==> src/rtl/reg_write_scoreboard_pkg.sv <==
// Shared types and constants for the register-write scoreboard.
// Forwarding is enabled by defining SCOREBOARD_FORWARD_EN.
package reg_write_scoreboard_pkg;

   localparam int REG_AW = 5;
   localparam int FWD_W  = 2;

   localparam logic [FWD_W-1:0] FWD_REGFILE = 2'b00;
   localparam logic [FWD_W-1:0] FWD_EXMEM   = 2'b01;
   localparam logic [FWD_W-1:0] FWD_MEMWB   = 2'b10;

   typedef struct packed {
      logic              valid;
      logic [REG_AW-1:0] rd;
      logic              is_load;
   } sb_entry_t;

   // valid already folds in wr_en; r0 is never a real destination
   function automatic logic entry_live(sb_entry_t e);
      return e.valid && (e.rd != '0);
   endfunction

endpackage

==> src/rtl/reg_write_scoreboard_sb_match.sv <==
// Compares one ID read port against the EX/MEM/WB pending writes.
// Youngest match wins; a WB match reads the write-through regfile.
module sb_match
   import reg_write_scoreboard_pkg::*;
(
   input  logic              rd_en,
   input  logic [REG_AW-1:0] rd_idx,
   input  sb_entry_t         ex_e,
   input  sb_entry_t         mem_e,
   input  sb_entry_t         wb_e,
   output logic              hit_ex,
   output logic              hit_ex_load,
   output logic              hit_mem,
   output logic [FWD_W-1:0]  sel
);

   logic req;
   logic hit_wb;

   assign req         = rd_en && (rd_idx != '0);
   assign hit_ex      = req && entry_live(ex_e) && (ex_e.rd == rd_idx);
   assign hit_ex_load = hit_ex && ex_e.is_load;
   assign hit_mem     = req && entry_live(mem_e) && (mem_e.rd == rd_idx);
   assign hit_wb      = req && entry_live(wb_e) && (wb_e.rd == rd_idx);

   always_comb begin
      sel = FWD_REGFILE;
      priority case (1'b1)
         hit_ex:  sel = FWD_EXMEM;
         hit_mem: sel = FWD_MEMWB;
         hit_wb:  sel = FWD_REGFILE;
         default: sel = FWD_REGFILE;
      endcase
   end

endmodule

==> src/rtl/reg_write_scoreboard.sv <==
// Tracks in-flight GPR writes in EX/MEM/WB; drives stall and EX fwd selects.
// SCOREBOARD_FORWARD_EN: forward with load-use stall; else stall on EX/MEM hit.
module reg_write_scoreboard
   import reg_write_scoreboard_pkg::*;
(
   input  logic              clk,
   input  logic              rst,
   input  logic              hold,
   input  logic              flush,
   input  logic              id_valid,
   input  logic              id_read_rs,
   input  logic              id_read_rt,
   input  logic [REG_AW-1:0] id_rs,
   input  logic [REG_AW-1:0] id_rt,
   input  logic              id_wr_en,
   input  logic [REG_AW-1:0] id_wr_reg,
   input  logic              id_is_load,
   output logic              stall,
   output logic [FWD_W-1:0]  ex_fwd_rs,
   output logic [FWD_W-1:0]  ex_fwd_rt
);

   sb_entry_t ex_q, ex_d;
   sb_entry_t mem_q, mem_d;
   sb_entry_t wb_q, wb_d;
   logic [FWD_W-1:0] fwd_rs_q, fwd_rs_d;
   logic [FWD_W-1:0] fwd_rt_q, fwd_rt_d;

   logic rs_hit_ex, rs_hit_ex_load, rs_hit_mem;
   logic rt_hit_ex, rt_hit_ex_load, rt_hit_mem;
   logic [FWD_W-1:0] rs_sel, rt_sel;
   logic bubble;
   sb_entry_t id_e;

   sb_match u_match_rs (
      .rd_en       (id_read_rs),
      .rd_idx      (id_rs),
      .ex_e        (ex_q),
      .mem_e       (mem_q),
      .wb_e        (wb_q),
      .hit_ex      (rs_hit_ex),
      .hit_ex_load (rs_hit_ex_load),
      .hit_mem     (rs_hit_mem),
      .sel         (rs_sel)
   );

   sb_match u_match_rt (
      .rd_en       (id_read_rt),
      .rd_idx      (id_rt),
      .ex_e        (ex_q),
      .mem_e       (mem_q),
      .wb_e        (wb_q),
      .hit_ex      (rt_hit_ex),
      .hit_ex_load (rt_hit_ex_load),
      .hit_mem     (rt_hit_mem),
      .sel         (rt_sel)
   );

`ifdef SCOREBOARD_FORWARD_EN
   logic unused_hits;
   assign unused_hits = rs_hit_ex ^ rs_hit_mem ^ rt_hit_ex ^ rt_hit_mem;
   assign stall = id_valid && (rs_hit_ex_load || rt_hit_ex_load);
`else
   logic unused_fwd;
   assign unused_fwd = ^{rs_sel, rt_sel, rs_hit_ex_load, rt_hit_ex_load};
   // no bypass paths: wait until the producer reaches WB
   assign stall = id_valid &&
                  (rs_hit_ex || rs_hit_mem || rt_hit_ex || rt_hit_mem);
`endif

   always_comb begin
      ex_d     = ex_q;
      mem_d    = mem_q;
      wb_d     = wb_q;
      fwd_rs_d = fwd_rs_q;
      fwd_rt_d = fwd_rt_q;
      bubble   = stall || flush || !id_valid;
      id_e.valid   = id_valid && id_wr_en;
      id_e.rd      = id_wr_reg;
      id_e.is_load = id_is_load;
      if (!hold) begin
         wb_d  = mem_q;
         mem_d = ex_q;
         ex_d  = bubble ? '0 : id_e;
`ifdef SCOREBOARD_FORWARD_EN
         fwd_rs_d = bubble ? FWD_REGFILE : rs_sel;
         fwd_rt_d = bubble ? FWD_REGFILE : rt_sel;
`else
         fwd_rs_d = FWD_REGFILE;
         fwd_rt_d = FWD_REGFILE;
`endif
      end
   end

   always_ff @(posedge clk or posedge rst) begin
      if (rst) begin
         ex_q     <= '0;
         mem_q    <= '0;
         wb_q     <= '0;
         fwd_rs_q <= FWD_REGFILE;
         fwd_rt_q <= FWD_REGFILE;
      end else begin
         ex_q     <= ex_d;
         mem_q    <= mem_d;
         wb_q     <= wb_d;
         fwd_rs_q <= fwd_rs_d;
         fwd_rt_q <= fwd_rt_d;
      end
   end

   assign ex_fwd_rs = fwd_rs_q;
   assign ex_fwd_rt = fwd_rt_q;

endmodule
==> config.mk <==
export PLATFORM = asap7
export DESIGN_NAME = reg_write_scoreboard
export DESIGN_NICKNAME = d
export VERILOG_FILES = /design/src/rtl/reg_write_scoreboard_pkg.sv /design/src/rtl/reg_write_scoreboard_sb_match.sv /design/src/rtl/reg_write_scoreboard.sv
export SDC_FILE = /design/constraint.sdc
export NUM_CORES = 1
export LEC_CHECK = 0
export BUFFER_PORTS_ARGS = -buffer_cell BUFx2_ASAP7_75t_R
export CORE_MARGIN = 1.2
export CORE_UTILIZATION = 55
export CORNER = WC
export CTS_BUF_LIST = BUFx8_ASAP7_75t_R BUFx16f_ASAP7_75t_R
export CTS_CLUSTER_SIZE = 24
export DETAILED_ROUTE_END_ITERATION = 7
export PLACE_DENSITY = 0.9
export SLEW_MARGIN = 20
export SYNTH_ARGS = -nofsm -noshare
export SYNTH_HDL_FRONTEND = slang
export SYNTH_HIERARCHICAL = 1
export SYNTH_MINIMUM_KEEP_SIZE = 0
export SYNTH_SLANG_ARGS = --single-unit
export TNS_END_PERCENT = 1
==> constraint.sdc <==
# times in ps, capacitances in fF
create_clock -name clk -period 1197 [get_ports clk]
set_input_delay 0 -clock clk [delete_from_list [all_inputs] [get_ports clk]]
set_output_delay 0 -clock clk [all_outputs]
set_load 2 [all_outputs]
* Yosys cells after proc, flatten, opt, wreduce, memory -nomap -nowiden
Index checks and enable logic that the tools add are counted.
** Word-level totals
- Output and inout bits :: 5
- Word-level logic and storage cells :: 33
- Bits in registers :: 12
- Input port bits :: 24
** Operators by class
- Equality and inequality tests :: 4
- Reduce and logical (&&, ||, !) cells :: 24
- Multiplexer cells :: 1
** Operators by type and width (number)
- 5-bit equality test :: 4
- 5-bit nonzero test :: 4
- 1-bit logical AND :: 14
- 7-bit 2-to-1 mux :: 1
- 1-bit logical OR :: 5
- 1-bit logical NOT :: 1

* Logic depth before layout (Yosys ltp)
Gate-level depths: netlist of run 1.
- Word-level depth :: 11
- Depth in mapped cells :: 9
- Mapped depth without buffers :: 8

* Cells and area by module
Netlist of run 1, hierarchy kept.
** Modules (own cells, without submodules)
- reg_write_scoreboard :: cells an instance 107, instances 1, sequential area each 7.961 um^2, area each 15.047 um^2
- sb_match :: cells an instance 28, instances 2, sequential area each 0.000 um^2, area each 3.674 um^2

* Least setup slack after synthesis of run 1
OpenSTA, ideal clock, no wires.
- Path kind :: reg2reg
- From :: register mem_q[2] in the netlist's numbering
- To :: register ex_q[1] in the netlist's numbering
- Arrival time :: 418.5 ps
- Data required time :: 1164.0 ps
- Cell stages (with the launch flop) :: 10
- Slack :: 745.5 ps
- Setup time :: 33.0 ps
- Period minus slack after synthesis :: 451.5 ps
- Path buffers :: 1
- Path through :: DFFASRHQNx1 -> INVx1 -> XNOR2x2 -> NAND2x1 -> OR4x1 -> NOR2x1 -> OR2x2 -> NOR3x2 -> AO32x1 -> BUFx3
** On the way
- Elaborated cells between the ends (all ways) :: 15
- Classes of those cells :: eq/ne (2); mux (1); reduce/logical (12)
** RTL lines
- start, declared :: line reg_write_scoreboard.sv:24 : sb_entry_t mem_q, mem_d;
- start signal, assigned :: line reg_write_scoreboard.sv:104 : mem_q <= mem_d;
- 5-bit nonzero test :: line reg_write_scoreboard_pkg.sv:20 : return e.valid && (e.rd != '0);
- 1-bit logical AND :: line reg_write_scoreboard_pkg.sv:20
- 1-bit logical AND :: line reg_write_scoreboard_sb_match.sv:23 : assign hit_mem = req && entry_live(mem_e) && (mem_e.rd == rd_idx);
- 1-bit logical AND (*) :: line reg_write_scoreboard_sb_match.sv:23
- net rt_hit_mem :: line reg_write_scoreboard.sv:30 : logic rt_hit_ex, rt_hit_ex_load, rt_hit_mem;
- 1-bit logical OR (*) :: line reg_write_scoreboard.sv:68 : (rs_hit_ex || rs_hit_mem || rt_hit_ex || rt_hit_mem);
- 1-bit logical AND (*) :: line reg_write_scoreboard.sv:67 : assign stall = id_valid &&
- 1-bit logical OR (*) (2 in a row) :: line reg_write_scoreboard.sv:77 : bubble = stall || flush || !id_valid;
- 7-bit 2-to-1 mux (*) :: line reg_write_scoreboard.sv:84 : ex_d = bubble ? '0 : id_e;
- end signal, assigned :: line reg_write_scoreboard.sv:97 : ex_q <= '0;
- end signal, assigned :: line reg_write_scoreboard.sv:103 : ex_q <= ex_d;
- end, declared :: line reg_write_scoreboard.sv:23 : sb_entry_t ex_q, ex_d;
The timed path passes the listed nets; every way through them passes the cells marked *.
A chain may end at the register's enable or synchronous reset.

* Worst setup path after layout of run 1
- From :: register ex_q[2] in the netlist's numbering
- To :: output port stall
** On the way
- Elaborated cells between the ends (all ways) :: 12
- Classes of those cells :: eq/ne (2); reduce/logical (10)
** RTL lines
- 5-bit nonzero test :: line reg_write_scoreboard_pkg.sv:20
- 1-bit logical AND :: line reg_write_scoreboard_pkg.sv:20
- 1-bit logical AND :: line reg_write_scoreboard_sb_match.sv:21 : assign hit_ex = req && entry_live(ex_e) && (ex_e.rd == rd_idx);
- 1-bit logical AND (*) :: line reg_write_scoreboard_sb_match.sv:21
- net rt_hit_ex :: line reg_write_scoreboard.sv:30
- 1-bit logical OR (*) (2 in a row) :: line reg_write_scoreboard.sv:68
- 1-bit logical AND (*) :: line reg_write_scoreboard.sv:67
- end, declared :: line reg_write_scoreboard.sv:18 : output logic stall,
Marked as above.

==> run metrics, run 1 <==
synthesized instance count=120; Gate power share=0.310; H-tree depth=1; worst path required time=~1200 ps; maximum clock frequency=2130 MHz; via count=1071; wire length of the first global-routing pass=465 um; M3 usage=0.120; FP Rows=19; IO Pins=29; DRT Pass-1 Iters=2; post-cts sizing count=0; vias in the first global route=1064; placed cell count=179; Max FO, Critical Path=7; Routed M4 length=between 20 and 30 um; worst skew pair latency=60 ps; most used routing layer=M2; fin nets=171; Clock power frac=0.416; number of port buffers=23; cts-stage hold buffer count=1; clk buf depth=2; Post-Layout Cell Count=184; core area=27.1 um^2; routability congestion estimate=around 0.46; internal power=about 21 uW; largest net degree at the start of global routing=20; Initial Util=0.581; post-DP HPWL=219 um; 1st-iter DRT viols=6; most common cell after layout, fill and taps aside=BUFx2; CTS Sinks=12; final WL=262 um; M4 Resource Use GR=0.0208; Final Setup Violations=0; ANT nets after route=0; Post-route DRC=0; Post-CTS Setup Bufs=0; CTS tree=built; Worst Setup Path Type=reg2out; commonest non-fill, non-tap cells in the layout=BUFx2 (24), INVx1 (14), DFFASRHQNx1 (12), TIEHIx1 (12); register share of total power=0.274; Worst setup EP type=primary output; min Tclk post-route=468 ps; NetSw=just under 8 uW; syn avg cell area=about 0.13 um^2; switch share=0.269; die width=7.75 um; RSZ-0062 raised after global routing=false; Post-Synthesis Cell Area=15.8 um^2; fin crit share=0.391; leakage=0.167 uW; Slew @ Worst Pin=149 ps; ant diodes=0; clk slew on worst S/H paths=about 17 ps; # Max-Cap Violations=0; Power Density=1570 nW/um^2; fraction of layout cells with a size suffix above 1=0.425; endpoints failing hold=0; setup TNS=0 ps; WL per Instance=about 1.4 um; M2 wire length=92 um; M3 routed WL=126 um; Worst Path Arrival=468 ps; Inserted Clock Buffers=3; GRT overflow=0; DIE AREA=60.1 um^2; Chip Height=7.75 um; outcome=completed; CTS root buf=BUFx8; CP Launch Type=flip-flop; Vias/cell=approximately 5.8; Syn-to-layout area delta=16.6%; GRT M2 Usage=0.125; Max VDD drop=0.000888 V; Hold WC Path Type=in2reg; Max Clock Skew=1.59 ps; Slew HR=0.533; Max Transition Viols Final=0; Overall Global Routing Usage=0.0597; Ys Warns=34
## worst paths after layout
| path | from | end | slack [ps] | cells past startpoint |
|---|---|---|---|---|
| max in group asynchronous | rst | mem_q[3]$_DFFE_PP0N_ | 1164 | 3 |
| worst min-delay path | flush | ex_q[6]$_DFFE_PP0N_ | 0.7 | 3 |
| worst min register to register | mem_q[6]$_DFFE_PP0N_ | mem_q[6]$_DFFE_PP0N_ | 101 | 2 |
| min in group asynchronous | rst | mem_q[5]$_DFFE_PP0N_ | 2 | 3 |
| worst max-delay path | ex_q[2]$_DFFE_PP0N_ | stall | 729 | 8 |
| worst max register to register | mem_q[2]$_DFFE_PP0N_ | ex_q[4]$_DFFE_PP0N_ | 778 | 8 |
## per-layer routing
| metal | share of wire | vias up |
|---|---|---|
| M7 | 0 | - |
| M5 | 0.057 | 0 |
| M4 | 0.10 | 16 |
| M3 | 0.48 | 67 |
| M1 | - | 409 |
| M6 | 0 | 0 |
| M2 | 0.35 | 579 |
## through the flow
stage               setup slack (ps)  power [uW]  hold WS, ps  area (um^2)  utilization
floorplan                        759        15.7         10.7         16.4            -
global placement                 786        16.6         44.2         17.6        0.648
finish                           729        28.8        0.732         18.4        0.677
global route                     711        29.8         4.58         18.4        0.677
CTS                              730        28.8        0.389         18.4        0.677
detailed placement               778        16.8         44.0         17.6        0.648
## cell type report
class | instances | area [um^2]
multi-input cells | 76 | 8.95
fillers | 174 | 8.78
flip-flops and latches | 12 | 4.55
repair buffers | 24 | 1.75
well taps | 38 | 1.11
clock buffers | 4 | 0.700
tie cells | 16 | 0.700
inverters | 14 | 0.612
## power groups by stage
| stage | clock network, uW | logic, uW | registers, uW |
|---|---|---|---|
| floorplan | 0 | 7.75 | 7.95 |
| global placement | 0 | 8.66 | 7.98 |
| detailed placement | 0 | 8.81 | 8.01 |
| CTS | 12.0 | 8.89 | 7.88 |
| global route | 12.4 | 9.42 | 7.93 |
| finish | 12.0 | 8.91 | 7.87 |
## flip-flops by register name, summed over array words and instances, names as in the netlist
name	cells
ex_q	6
mem_q	6
## critical path: stages, from the launching register on
cell         delay (ps)
DFFASRHQNx1          83
INVx1                56
XNOR2x1              48
AND5x2               62
AND3x1               36
OR2x2                34
NOR3x2               32
NOR2x1               20
BUFx2                34
Power figures use the tool's default switching activity.
==> run 2, diff against run 1 <==
- CORE_UTILIZATION: 55 -> 52
- clock period: 1197 -> 410 ps (I/O delays scaled with it)
==> run 2 against run 1 <==
Effect of this change:
- the run now ends with negative setup slack unresolved
- critical endpoint unchanged
- non-clock buffer count grew 8
- count of clock-buffer cells in the layout is the same
- die area grew 4.0%
- final cell count grew 4.3%
- global-route usage grew 0.17 points
- combinational power grew to 3.1 times the previous value
- final area grew 3.9%
- clock power grew to 2.9 times the previous value
- critical path depth is the same
- wire length grew 6.5%
==> run metrics, run 2 (synthesis gave the netlist of run 1 again) <==
outcome=finished with violations (was completed); failing checks=negative setup slack; ANT nets after route=0 (unchanged); fin worst setup slack=-16.3 ps (was 729 ps); fin crit share=1.04; fraction of layout cells with a size suffix above 1=0.506 (was 0.425); min Tclk post-route=426 ps; 1st-iter DRT viols=14 (was 6); Final Setup Violations=7 (was 0); FP Rows=19 (unchanged); endpoints failing hold=0 (unchanged); number of port buffers=23 (unchanged); clk slew on worst S/H paths=17 ps (about the same); Hold WC Path Type=in2reg (unchanged); Reg2Reg Launch Point=mem_q[2]$_DFFE_PP0N_ (unchanged); leakage=0.184 uW (was 0.167 uW); maximum clock frequency=2350 MHz; worst setup path start=ex_q[2]$_DFFE_PP0N_ (unchanged); biggest regs=ex_q: 6 flops, mem_q: 6 flops (unchanged); clk buf depth=2 (unchanged); Chip Height=7.91 um (was 7.75 um); Syn-to-layout area delta=21.1% (was 16.6%); Power Density=4480 nW/um^2 (was 1570 nW/um^2); wire length of the first global-routing pass=478 um (was 465 um); RSZ-0062 raised after global routing=true (was false); Worst Min Path Start=id_wr_reg[3] (was flush); GRT overflow=0 (unchanged); worst skew pair latency=60 ps (about the same); DRT Pass-1 Iters=2 (unchanged); CTS root buf=BUFx8 (unchanged); placed cell count=182 (was 179); WL per Instance=1.45 um (was 1.42 um); # Max-Cap Violations=0 (unchanged); Max FO, Critical Path=5 (was 7); H-tree depth=1 (unchanged); Post-Layout Cell Count=192 (was 184); most common cell after layout, fill and taps aside=BUFx2 (unchanged); CP Launch Type=flip-flop (unchanged); M3 routed WL=141 um (was 126 um); Finished Core Util=0.682 (was 0.677); ant diodes=0 (unchanged); final WL=279 um (was 262 um); pre-CTS setup slack=4.77 ps (was 778 ps); IO Pins=29 (unchanged); core area=28.0 um^2 (was 27.1 um^2); via count=1068 (was 1071); fin nets=179 (was 171); vias in the first global route=1094 (was 1064); Initial Util=0.563 (was 0.581); Slew @ Worst Pin=150 ps (was 149 ps); Vias/cell=5.56 (was 5.82); commonest non-fill, non-tap cells in the layout=BUFx2 (31), DFFASRHQNx1 (12), TIEHIx1 (12) (was BUFx2 (24), INVx1 (14), DFFASRHQNx1 (12), TIEHIx1 (12)); post-DP HPWL=235 um (was 219 um); routability congestion estimate=0.480 (was 0.463); Worst Setup Path Type=reg2out (unchanged); DIE AREA=62.5 um^2 (was 60.1 um^2); CTS Sinks=12 (unchanged); worst path required time=410 ps (was 1197 ps); Max Transition Viols Final=0 (unchanged); post-route cell area=19.1 um^2 (was 18.4 um^2); largest net degree at the start of global routing=20 (unchanged); Worst setup EP type=primary output (unchanged); Worst Hold Margin=0.525 ps (was 0.732 ps); M2 wire length=89 um (was 92 um); Max Clock Skew=1.53 ps (was 1.59 ps); placed inst area=17.9 um^2 (was 17.6 um^2); Max VDD drop=0.00206 V (was 0.000888 V); CTS tree=built (unchanged); Routed M4 length=35 um (was 27 um); Inserted Clock Buffers=3 (unchanged); Slew HR=0.532 (was 0.533); die width=7.91 um (was 7.75 um); Overall Global Routing Usage=0.0614 (was 0.0597); Post-route DRC=0 (unchanged); Worst Path Arrival=426 ps (was 468 ps)
==> run 2: repair_timing <==
item,4_1_cts,5_1_grt
pin swaps,3,0
hold buffers,1,0
hold endpoints to repair,12,0
resized for setup,5,0
setup endpoints to repair,1,7
setup buffers,5,0
gates cloned,0,0
==> run 2: power breakdown <==
part | internal (uW) | switching, uW | total, uW
registers | 21.8 | 1.31 | 23.1
logic | 14.3 | 12.8 | 27.3
clock network | 25.7 | 9.32 | 35.1
==> run 2: worst max-delay path, stage by stage, from the launching register on <==
cell,delay [ps]
DFFASRHQNx1,91
INVx2,34
XNOR2x1,39
AND5x2,61
AND3x1,36
OR2x2,34
NOR3x2,21
NOR2x1,19
BUFx3,30
==> run 2: final timing paths <==
path / end / slack [ps] / cells after the start
setup / recovery: stall / -16 / 8
hold / removal: ex_q[4]$_DFFE_PP0N_ / 0.5 / 3
setup reg to reg: ex_q[5]$_DFFE_PP0N_ / -14 / 9
hold reg to reg: mem_q[6]$_DFFE_PP0N_ / 102 / 2
max in group asynchronous: ex_q[3]$_DFFE_PP0N_ / 377 / 3
min in group asynchronous: mem_q[5]$_DFFE_PP0N_ / 3 / 3
==> run 2: layout make-up <==
type                            instances  area, um^2
Fill cell                             158        8.89
Tie cell                               16       0.700
Multi-Input combinational cell         76        8.95
Tap cell                               38        1.11
Sequential cell                        12        4.55
Clock buffer                            4       0.700
Inverter                               14       0.729
Timing Repair Buffer                   32        2.35
==> run 2: metrics by stage <==
stage,power (uW),setup TNS [ps]
finish,85.5,-87.0
detailed placement,49.7,0
CTS,85.6,-94.5
global route,89.0,-204
global placement,49.1,0
floorplan,45.6,-84.6
==> run 2: per-layer routing <==
metal,up-vias,part of all wire,track usage
M1,425,-,-
M2,562,0.32,0.117
M3,67,0.51,0.130
M4,14,0.13,0.0232
M5,0,0.047,0.0294
M6,0,0,0
M7,-,0,0
==> run 3, diff against run 2 <==
- CORE_UTILIZATION: 52 -> 51
- PLACE_DENSITY: 0.9 -> 0.88
- SLEW_MARGIN: 20 -> 40
==> run 3 against run 2 <==
Effect of this change:
- the run still ends with negative setup slack unresolved
- worst hold slack got worse by 0.48 ps
- sequential power hardly changed
- final area increased by 0.31%
- non-clock buffer count unchanged
- register-to-register slack lost 3 ps
- power hardly changed
- sequential share of layout area is 0.073 points lower
- core utilization decreased by 3.8 points
- clock power about the same
- via count down 2.0%
- count of clock-buffer cells in the layout is the same
==> run metrics, run 3 (synthesis gave the netlist of run 1 again) <==
outcome=finished with violations (unchanged); failing checks=negative setup slack (unchanged); via count=1047 (was 1068); clk buf depth=2 (unchanged); Final Setup Violations=7 (unchanged); final-layout fill cell count=177 (was 158); min Tclk post-route=429 ps (was 426 ps); Slew HR=0.517 (was 0.532); Gate power share=0.319 (about the same); register share of total power=0.271 (was 0.270); largest net degree at the start of global routing=20 (unchanged); multi-input logic area=8.95 um^2 (unchanged); CP Cell Sequence=INVx2, XNOR2x1, AND5x2, AND3x1, OR2x2, NOR3x2, NOR2x1, BUFx3 (unchanged); largest stage delay on the critical path=91 ps (about the same); Worst Path Arrival=429 ps (was 426 ps); CTS Sinks=12 (unchanged); Slew @ Worst Pin=154 ps (was 150 ps); maximum clock frequency=2330 MHz (was 2350 MHz); fin crit share=1.05 (was 1.04); Reg2Reg Depth=9 (unchanged); CTS tree=built (unchanged); Max Transition Viols Final=0 (unchanged); die width=7.96 um (was 7.91 um); number of port buffers=23 (unchanged); CP Launch Type=flip-flop (unchanged); slowest cell on the critical path=DFFASRHQNx1 (unchanged); NetSw=23.5 uW (about the same); pre-CTS setup slack=3.47 ps (was 4.77 ps); GRT overflow=0 (unchanged); Max FO, Critical Path=5 (unchanged); Worst setup EP type=primary output (unchanged); most common cell after layout, fill and taps aside=BUFx2 (unchanged); final WL=277 um (was 279 um); core area=29.7 um^2 (was 28.0 um^2); endpoints failing hold=0 (unchanged); H-tree depth=1 (unchanged); Inserted Clock Buffers=3 (unchanged); routability congestion estimate=0.461 (was 0.480); ant diodes=0 (unchanged); commonest non-fill, non-tap cells in the layout=BUFx2 (31), DFFASRHQNx1 (12), TIEHIx1 (12) (unchanged); setup TNS=-102 ps (was -87.0 ps); WL per Instance=1.43 um (was 1.45 um); internal power=61.9 uW (about the same); switch share=0.274 (about the same); FP Rows=20 (was 19); Max Clock Skew=1.92 ps (was 1.53 ps); 1st-iter DRT viols=6 (was 14); Clock power frac=0.411 (was 0.410); Post-route DRC=0 (unchanged); fin nets=179 (unchanged); DRT Pass-1 Iters=2 (unchanged); Syn-to-layout area delta=21.5% (was 21.1%); leakage=0.184 uW (about the same); fraction of layout cells with a size suffix above 1=0.506 (unchanged); fin worst setup slack=-19.3 ps (was -16.3 ps); post-DP HPWL=228 um (was 235 um); Chip Height=7.96 um (was 7.91 um); # Max-Cap Violations=0 (unchanged); clk slew on worst S/H paths=18 ps (was 17 ps); Vias/cell=5.40 (was 5.56); Max VDD drop=0.00206 V (about the same); Power Density=4470 nW/um^2 (was 4480 nW/um^2); Hold WC Path Type=in2reg (unchanged); vias in the first global route=1120 (was 1094); IO Pins=29 (unchanged); ANT nets after route=0 (unchanged); Worst Hold Margin=0.0430 ps (was 0.525 ps); Register Area=4.55 um^2 (unchanged); wire length of the first global-routing pass=477 um (was 478 um); worst path required time=410 ps (about the same); worst skew pair latency=61 ps (was 60 ps); DIE AREA=63.3 um^2 (was 62.5 um^2); CTS root buf=BUFx8 (unchanged); biggest regs=ex_q: 6 flops, mem_q: 6 flops (unchanged); Worst Setup Path Type=reg2out (unchanged); Overall Global Routing Usage=0.0612 (was 0.0614); hold depth=3 (unchanged); Initial Util=0.530 (was 0.563); RSZ-0062 raised after global routing=true (unchanged)
run 3: area by class of cell:
cell class | instances | area share
multi-input cells | 76 | 0.468
flip-flops and latches | 12 | 0.238
repair buffers | 32 | 0.123
well taps | 40 | 0.0609
inverters | 14 | 0.0381
clock buffers | 4 | 0.0366
tie cells | 16 | 0.0366
run 3: final timing paths:
| check | start | end | slack, ps |
|---|---|---|---|
| setup / recovery | ex_q[2]$_DFFE_PP0N_ | stall | -19 |
| hold / removal | id_wr_reg[4] | ex_q[5]$_DFFE_PP0N_ | 0.04 |
| setup reg to reg | mem_q[5]$_DFFE_PP0N_ | ex_q[1]$_DFFE_PP0N_ | -17 |
| hold reg to reg | mem_q[3]$_DFFE_PP0N_ | mem_q[3]$_DFFE_PP0N_ | 101 |
| max in group asynchronous | rst | mem_q[1]$_DFFE_PP0N_ | 375 |
| min in group asynchronous | rst | ex_q[2]$_DFFE_PP0N_ | 4 |
run 3: worst max-delay path: cells and delay by family (launching register included):
family	cells	cell delay, ps
buf+inv	2	64
xor+xnor	1	39
flops	1	91
simple gates	5	172
run 3: repair_timing:
item / 4_1_cts / 5_1_grt
endpoints found under the hold margin: 12 / 0
setup buffers: 4 / 1
gates cloned: 0 / 0
pin swaps: 1 / 3
resized for setup: 5 / 0
endpoints found under the setup margin: 1 / 7
hold buffers: 1 / 0
run 3: power by group through the flow:
| stage | clock [uW] | sequential (uW) | combinational (uW) |
|---|---|---|---|
| after floorplan | 0 | 23.3 | 22.3 |
| after global placement | 0 | 23.2 | 25.9 |
| after detailed placement | 0 | 23.3 | 26.4 |
| after CTS | 35.2 | 23.1 | 27.1 |
| after global routing | 36.6 | 23.3 | 28.9 |
| final | 35.1 | 23.1 | 27.2 |
run 3: metrics by stage:
stage	cells	power [uW]	cell area, um^2	utilization
finish	194	85.5	19.1	0.644
global route	194	88.8	19.1	0.644
CTS	193	85.4	19.1	0.641
detailed placement	184	49.7	17.9	0.603
global placement	184	49.1	17.9	0.603
floorplan	134	45.6	16.4	-
run 3: metal layers:
metal,global-route usage,part of all wire,routed length [um]
M2,0.120,0.35,96
M3,0.130,0.50,138
M4,0.0291,0.13,36
M5,0.0195,0.018,5
M6,0,0,0
M7,0,0,0
